## src/rtl/issue_scheduler_if.sv

```systemverilog
// Decoder-to-scheduler handshake: decoded instruction fields plus the valid/ready pair.
interface issue_scheduler_if #(
    parameter int FUCOUNT = 5
);
    logic               InstrValid;
    logic               InstrReady;
    logic [3:0]         DecRegAAddr;
    logic               DecRegAReadEn;
    logic               DecRegAWriteEn;
    logic [3:0]         DecRegBAddr;
    logic               DecRegBReadEn;
    logic               DecDirtyBitTrigger;
    logic [FUCOUNT-1:0] DecFUEnable;
    logic               DecBranchStall;
    logic               DecHaltEn;

    modport master (
        output InstrValid, DecRegAAddr, DecRegAReadEn, DecRegAWriteEn,
               DecRegBAddr, DecRegBReadEn, DecDirtyBitTrigger,
               DecFUEnable, DecBranchStall, DecHaltEn,
        input  InstrReady
    );

    modport slave (
        input  InstrValid, DecRegAAddr, DecRegAReadEn, DecRegAWriteEn,
               DecRegBAddr, DecRegBReadEn, DecDirtyBitTrigger,
               DecFUEnable, DecBranchStall, DecHaltEn,
        output InstrReady
    );
endinterface

```

## src/rtl/issue_scheduler.sv

```systemverilog
// Single-issue scheduler: dirty-bit scoreboard, FU-busy stall, branch hold and
// halt sequencing (drain outstanding writes, then stop until reset).
module issue_scheduler #(
    parameter int REGCOUNT      = 16,
    parameter int FUCOUNT       = 5,
    parameter int STALLCNTWIDTH = 16
) (
    input  logic                     clk,
    input  logic                     rst,
    issue_scheduler_if.slave         dec,
    input  logic [FUCOUNT-1:0]       FUReady,
    input  logic                     WritebackValid,
    input  logic [3:0]               WritebackAddr,
    input  logic                     BranchResolved,
    output logic                     IssueValid,
    output logic [FUCOUNT-1:0]       IssueFUEnable,
    output logic [REGCOUNT-1:0]      DirtyVector,
    output logic                     Halted,
    output logic [STALLCNTWIDTH-1:0] StallCycles
);

    typedef enum logic [1:0] {
        RUN         = 2'd0,
        BRANCH_WAIT = 2'd1,
        DRAIN       = 2'd2,
        HALTED      = 2'd3
    } state_t;

    localparam logic [STALLCNTWIDTH-1:0] STALL_ONE = 1;

    state_t               state, state_next;
    logic [REGCOUNT-1:0]  wb_mask, eff_dirty, set_mask;
    logic                 hazard, fu_ok, ready, accept, issue, stall_event;

    // A same-cycle writeback already counts as clean, so a dependent instruction
    // issues without a bubble; a new set on the same bit still wins over that clear.
    always_comb begin
        wb_mask = '0;
        if (WritebackValid)
            wb_mask[WritebackAddr] = 1'b1;
        eff_dirty = DirtyVector & ~wb_mask;

        hazard = 1'b0;
        if (dec.DecRegAAddr != 4'd0 && eff_dirty[dec.DecRegAAddr] &&
            (dec.DecRegAReadEn || dec.DecRegAWriteEn))
            hazard = 1'b1;
        if (dec.DecRegBAddr != 4'd0 && eff_dirty[dec.DecRegBAddr] && dec.DecRegBReadEn)
            hazard = 1'b1;

        fu_ok  = (dec.DecFUEnable == '0) || (|(dec.DecFUEnable & FUReady));
        ready  = (state == RUN) && !hazard && fu_ok;
        accept = dec.InstrValid && ready;
        issue  = accept && !dec.DecHaltEn;

        set_mask = '0;
        if (issue && dec.DecDirtyBitTrigger && dec.DecRegAWriteEn && dec.DecRegAAddr != 4'd0)
            set_mask[dec.DecRegAAddr] = 1'b1;

        stall_event = dec.InstrValid && !ready && (state == RUN || state == BRANCH_WAIT);
    end

    // Halt outranks branch when a single instruction carries both flags.
    always_comb begin
        state_next = state;
        case (state)
            RUN: begin
                if (accept && dec.DecHaltEn)
                    state_next = DRAIN;
                else if (accept && dec.DecBranchStall)
                    state_next = BRANCH_WAIT;
            end
            BRANCH_WAIT: begin
                if (BranchResolved)
                    state_next = RUN;
            end
            DRAIN: begin
                if (eff_dirty == '0)
                    state_next = HALTED;
            end
            HALTED:  state_next = HALTED;
            default: state_next = RUN;
        endcase
    end

    always_ff @(posedge clk) begin
        if (!rst) begin
            state         <= RUN;
            DirtyVector   <= '0;
            IssueValid    <= 1'b0;
            IssueFUEnable <= '0;
            StallCycles   <= '0;
        end else begin
            state         <= state_next;
            DirtyVector   <= eff_dirty | set_mask;
            IssueValid    <= issue;
            IssueFUEnable <= issue ? dec.DecFUEnable : '0;
            if (stall_event && StallCycles != '1)
                StallCycles <= StallCycles + STALL_ONE;
        end
    end

    assign dec.InstrReady = ready;
    assign Halted         = (state == HALTED);

endmodule

```

## src/flat_wrapper.sv

```systemverilog
// flat-port wrapper written by rule: the top's interface ports become plain ports
module issue_scheduler_flat 
#(
    parameter int REGCOUNT      = 16,
    parameter int FUCOUNT       = 5,
    parameter int STALLCNTWIDTH = 16
)
  (clk, rst, FUReady, WritebackValid, WritebackAddr, BranchResolved, IssueValid, IssueFUEnable, DirtyVector, Halted, StallCycles, dec_InstrValid, dec_DecRegAAddr, dec_DecRegAReadEn, dec_DecRegAWriteEn, dec_DecRegBAddr, dec_DecRegBReadEn, dec_DecDirtyBitTrigger, dec_DecFUEnable, dec_DecBranchStall, dec_DecHaltEn, dec_InstrReady);
  issue_scheduler_if #(.FUCOUNT(FUCOUNT)) dec_i ();
  input  logic clk;
  input  logic rst;
  input  logic [FUCOUNT-1:0] FUReady;
  input  logic WritebackValid;
  input  logic [3:0] WritebackAddr;
  input  logic BranchResolved;
  output logic IssueValid;
  output logic [FUCOUNT-1:0] IssueFUEnable;
  output logic [REGCOUNT-1:0] DirtyVector;
  output logic Halted;
  output logic [STALLCNTWIDTH-1:0] StallCycles;
  input wire logic [$bits(dec_i.InstrValid)-1:0] dec_InstrValid;
  input wire logic [$bits(dec_i.DecRegAAddr)-1:0] dec_DecRegAAddr;
  input wire logic [$bits(dec_i.DecRegAReadEn)-1:0] dec_DecRegAReadEn;
  input wire logic [$bits(dec_i.DecRegAWriteEn)-1:0] dec_DecRegAWriteEn;
  input wire logic [$bits(dec_i.DecRegBAddr)-1:0] dec_DecRegBAddr;
  input wire logic [$bits(dec_i.DecRegBReadEn)-1:0] dec_DecRegBReadEn;
  input wire logic [$bits(dec_i.DecDirtyBitTrigger)-1:0] dec_DecDirtyBitTrigger;
  input wire logic [$bits(dec_i.DecFUEnable)-1:0] dec_DecFUEnable;
  input wire logic [$bits(dec_i.DecBranchStall)-1:0] dec_DecBranchStall;
  input wire logic [$bits(dec_i.DecHaltEn)-1:0] dec_DecHaltEn;
  output wire logic [$bits(dec_i.InstrReady)-1:0] dec_InstrReady;
  assign dec_i.InstrValid = dec_InstrValid;
  assign dec_i.DecRegAAddr = dec_DecRegAAddr;
  assign dec_i.DecRegAReadEn = dec_DecRegAReadEn;
  assign dec_i.DecRegAWriteEn = dec_DecRegAWriteEn;
  assign dec_i.DecRegBAddr = dec_DecRegBAddr;
  assign dec_i.DecRegBReadEn = dec_DecRegBReadEn;
  assign dec_i.DecDirtyBitTrigger = dec_DecDirtyBitTrigger;
  assign dec_i.DecFUEnable = dec_DecFUEnable;
  assign dec_i.DecBranchStall = dec_DecBranchStall;
  assign dec_i.DecHaltEn = dec_DecHaltEn;
  assign dec_InstrReady = dec_i.InstrReady;
  issue_scheduler #(.REGCOUNT(REGCOUNT), .FUCOUNT(FUCOUNT), .STALLCNTWIDTH(STALLCNTWIDTH)) u_core (.clk(clk), .rst(rst), .dec(dec_i), .FUReady(FUReady), .WritebackValid(WritebackValid), .WritebackAddr(WritebackAddr), .BranchResolved(BranchResolved), .IssueValid(IssueValid), .IssueFUEnable(IssueFUEnable), .DirtyVector(DirtyVector), .Halted(Halted), .StallCycles(StallCycles));
endmodule
```

## config.mk

```make
export PLATFORM = asap7
export DESIGN_NAME = issue_scheduler_flat
export DESIGN_NICKNAME = d
export VERILOG_FILES = /design/src/rtl/issue_scheduler_if.sv /design/src/rtl/issue_scheduler.sv /design/src/flat_wrapper.sv
export SDC_FILE = /design/constraint.sdc
export NUM_CORES = 1
export LEC_CHECK = 0
export BUFFER_PORTS_ARGS = -buffer_cell BUFx4_ASAP7_75t_R
export CORE_MARGIN = 1
export CORE_UTILIZATION = 35
export CORNER = BC
export CTS_CLUSTER_SIZE = 12
export DETAILED_ROUTE_END_ITERATION = 10
export PLACE_DENSITY = 0.55
export SETUP_SLACK_MARGIN = 2.0
export SYNTH_ARGS = -nofsm -noshare
export SYNTH_HDL_FRONTEND = slang
export SYNTH_SLANG_ARGS = --single-unit
```

## constraint.sdc

```tcl
# times in ps, capacitances in fF
create_clock -name clk -period 330 [get_ports clk]
set_input_delay 16.5 -clock clk [delete_from_list [all_inputs] [get_ports clk]]
set_output_delay 16.5 -clock clk [all_outputs]
set_load 2 [all_outputs]
```

# Yosys cells after proc, flatten, opt, wreduce, memory -nomap -nowiden

Index checks and enable logic that the tools add are counted.

Register bits: 40
Output and inout port bits: 40
Logic and storage cells: 71

$add $sub $neg: 1
Magnitude comparators: 5
Eq/ne operators: 7
Multiplexer cells: 17
Bitwise gates (word level): 4
Reduce and logical (&&, ||, !) cells: 32

Operators with widths:

| operator                                                           | number |
|---|---|
| two-way mux 16 bit                                                 | 2 |
| logical AND 1 bit                                                  | 18 |
| adder 16 x 1 -> 16 bit (second input constant)                     | 1 |
| bitwise AND 16 bit                                                 | 1 |
| logical NOT 16 bit                                                 | 1 |
| != test 16 bit (second input constant)                             | 1 |
| inverter 16 bit                                                    | 1 |
| bitwise OR 16 bit                                                  | 1 |
| less-than comparator 4 x 5 -> 1 bit (second input constant)        | 3 |
| binary-select mux 1 bit (select 4 bit)                             | 2 |
| demux 1 bit (select 4 bit)                                         | 2 |
| greater-or-equal comparator 4 x 1 -> 1 bit (second input constant) | 2 |
| two-way mux 2 bit                                                  | 4 |
| case mux 2 bit (4 select lines)                                    | 1 |
| nonzero test 4 bit                                                 | 2 |
| two-way mux 1 bit                                                  | 6 |
| bitwise AND 5 bit                                                  | 1 |
| logical NOT 5 bit                                                  | 1 |
| OR reduction 5 bit                                                 | 1 |
| == test 2 bit (second input constant)                              | 2 |
| logical NOT 1 bit                                                  | 3 |
| logical OR 1 bit                                                   | 3 |
| != test 3 bit (second input constant)                              | 1 |
| AND reduction 3 bit                                                | 1 |
| 5 further kinds                                                    | 5 |

# Logic depth before layout (Yosys ltp)

Depth after elaboration: 23
Depth in mapped cells: 10
Depth with buffers taken out: 9

# Worst setup path after synthesis

OpenSTA, ideal clock, no wires.

Path type: register -> register
From: reg u_core.StallCycles[6]
To: reg u_core.StallCycles[3]
Setup time: 15.3 ps
Arrival: 246.4 ps
Setup slack: 68.3 ps
Stages on the path, launching flop included: 9
Period minus slack after synthesis: 261.7 ps
Cells stage by stage: DFFHQNx1 OR5x1 OR3x1 OR5x1 OR4x1 BUFx3 AND3x1 NAND3x1 AND3x1

Word-level cells in the longest chain between the ends: 2

RTL lines:

| what                   | line                  | RTL |
|---|---|---|
| start, declared        | issue_scheduler.sv:19 | `output logic [STALLCNTWIDTH-1:0] StallCycles` |
| start signal, assigned | issue_scheduler.sv:98 | `StallCycles <= StallCycles + STALL_ONE;` |
| != test 16 bit         | issue_scheduler.sv:97 | `if (stall_event && StallCycles != '1)` |
| logical AND 1 bit      | issue_scheduler.sv:97 |  |

Every way passes these cells.
A chain may end at the register's enable or synchronous reset.

# Worst setup path in the final report

From: reg u_core.StallCycles[6]
To: reg u_core.StallCycles[1]

The elaborated chain is that of the path after synthesis.

==> results.yml <==
synth:
  synth_nets: 347
  syn_inst: 314
  syn_avg_cell_area_um2: 0.1196
  netlist_area_um2: 37.56
  async_flop_share: 0
  ys_seq_area_frac: 0.3106
  synth_warnings: 1
  ys.flop_type: "DFFHQNx1"
  ys_types: 37
  ys_ff_latch: 40
cts:
  cts-htree-levels: 2
  cts_resized: 0
  path_clk_slew_ps: 31
  cts.hold.buffers_added: 7
  cts.sinks: 40
  cts.path.max_buffers: 2
  clk_latency_ps: 41
  numCtsBuffers: 5
  cts_tree: "built"
  root_buffer: "BUFx2"
  postCtsSetupBuffers: 0
floorplan:
  die_w_um: 12.36
  dieHeight_um: 12.36
  ios: 73
  initial_core_util: 0.3549
  die_area_um2: 152.7
  core_um2: 105.8
  rows: 38
run_status:
  outcome: "completed"
placement:
  place_congestion: 0.5138
  place_area_um2: 45.91
  hpwl_um: 716.2
  pre_cts_slack_ps: 46.54
  port-buffer-count: 72
finish:
  fill_cells: 578
  final_area_um2: 47.37
  final_cell_mix: "BUFx4 (72), INVx1 (57), DFFHQNx1 (40)"
  layout_commonest_cell: "BUFx4"
  drive_above_1_share: 0.3513
  area.growth.synth_to_final_pct: 26.13
  fin_nets: 422
  antenna_cells: 0
grt:
  grtUsagem2: 0.1638
  gr-usage-m3: 0.1502
  grt_pass1_vias: 3096
  overflow: 0
  grt_most_used_layer: "M2"
  grt_max_degree: 40
  grt_use_m4: 0.02698
  grtUsageTotal: 0.07407
  grt_pass1_wl_mm: 1.464
route:
  dr_wl_m4_um: 79
  drt_iter0_drc: 85
  wl_per_cell_um: 1.966
  dr.pass1.iters: 3
  num_vias: 3286
  drc_errors: 0
  routed_wl_um: 916
  dr_wl_m3_um: 453
  ant_nets: 0
  drt-vias-per-instance: 7.052
  wl_m2_um: 345
timing:
  relSlewSlack: 0.7947
  fin_ws_ps: 47.75
  max_freq_ghz: 3.543
  period_minus_slack_ps: 282.2
  fin_crit_sh: 0.8553
  drv_slew: 0
  tightest_slew_ps: 65.68
  final.setup_skew_ps: 3.919
  setup-tns-final_ps: 0
  final-setup-viol-count: 0
  hold_viol_final: 0
  rsz0062_at_grt: "no"
power_and_ir_drop:
  p_leak_nw: 30.39
  peakVddDrop_mv: 2.883
  power_density_nw_per_um2: 8945
  power_mw: 0.4237
worst_hold_path:
  hold_class: "input pin to flip-flop"
flow_run:
  maxCapViolations: 0
setup_path:
  worst_ep_arrival_time_ps: 317
  critPathMaxFanout: 11
  crit_path_end_kind: "flip-flop"
  cp-start-kind: "flip-flop"
  required_ps: 365
  critPathKind: "flip-flop to flip-flop"
  rrSetupSlack_ps: 48
==> logic make-up (layout without fill, tap and decap cells) <==
group           count (synthesis)  after routing  share of synthesized area
simple gates                  131            131                     0.3482
flops                          40             40                     0.3106
buf+inv                        76            152                     0.1064
compound gates                 67             67                     0.2349
==> cell type report <==
cell class              count  area [um2]  share of cell area
multi-input cells         198       21.90              0.4623
flip-flops and latches     40       11.66              0.2462
repair buffers             84       8.238              0.1739
inverters                  60       2.697             0.05694
well taps                  76       2.216             0.04678
clock buffers               6      0.4811             0.01016
clock inverters             2      0.1750            0.003693
==> metrics by stage <==
step / cells / utilization / hold slack (ps)
6_report: 466 / 0.4476 / 1.112
5_1_grt: 466 / 0.4476 / 0.4365
4_1_cts: 462 / 0.4449 / 0.1388
3_5_place_dp: 447 / 0.4339 / 34.96
3_3_place_gp: 447 / 0.4339 / 34.88
2_1_floorplan: 314 / - / 16.05
==> critical path, stage by stage, from the launching register on <==
cell	delay, ps
DFFHQNx1	48
OR5x1	40
OR3x1	29
OR5x1	39
OR4x1	49
NAND2x1	30
OR4x1	22
AND3x1	19
==> worst paths after layout <==
check                                                     endpoint                               start  depth (start not counted)
worst max register to register  u_core.StallCycles[1]$_SDFFE_PN0P_  u_core.StallCycles[6]$_SDFFE_PN0P_                          7
worst min register to register  u_core.StallCycles[4]$_SDFFE_PN0P_  u_core.StallCycles[4]$_SDFFE_PN0P_                          1
worst max-delay path            u_core.StallCycles[1]$_SDFFE_PN0P_  u_core.StallCycles[6]$_SDFFE_PN0P_                          7
worst min-delay path                  u_core.state[0]$_SDFFE_PN0P_                       dec_DecHaltEn                          3
==> registers in the layout, indices dropped and copies added, names as in the netlist <==
signal	cells
u_core.state	2
u_core.DirtyVector	16
u_core.IssueFUEnable	5
u_core.StallCycles	16
u_core.IssueValid	1
==> report_power, final <==
| part | total (mW) | internal, mW | switching (mW) |
|---|---|---|---|
| Sequential | 0.199 | 0.192 | 0.00689 |
| Combinational | 0.124 | 0.0525 | 0.0717 |
| Clock | 0.101 | 0.0325 | 0.0685 |
==> cell usage after synthesis (all sizes together), types with 2 or more instances <==
library cell | count | area [um2]
INV | 60 | 2.697
DFFHQN | 40 | 11.66
AND3 | 34 | 2.974
AO21 | 16 | 1.400
BUF | 16 | 1.298
NOR2 | 16 | 1.400
NAND2 | 13 | 1.137
AO22 | 12 | 1.691
OR4 | 12 | 1.225
AND4 | 11 | 1.123
AO32 | 11 | 1.327
AND2 | 10 | 0.9331
AND5 | 10 | 1.691
OR3 | 9 | 0.7873
OR5 | 9 | 1.050
AO221 | 6 | 0.8748
OR2 | 5 | 0.4374
AOI21 | 4 | 0.4666
OA31 | 4 | 0.8748
OA22 | 3 | 0.4374
AOI221 | 2 | 0.4082
AOI22 | 2 | 0.2916
NAND3 | 2 | 0.3208
OA21 | 2 | 0.2041
==> routing by layer <==
metal	vias to the layer above	share of wire
M3	200	0.49
M1	1299	-
M5	0	0.041
M4	44	0.086
M6	0	0
M2	1743	0.38
M7	-	0
Note: power is estimated with default switching activity, not from simulation.
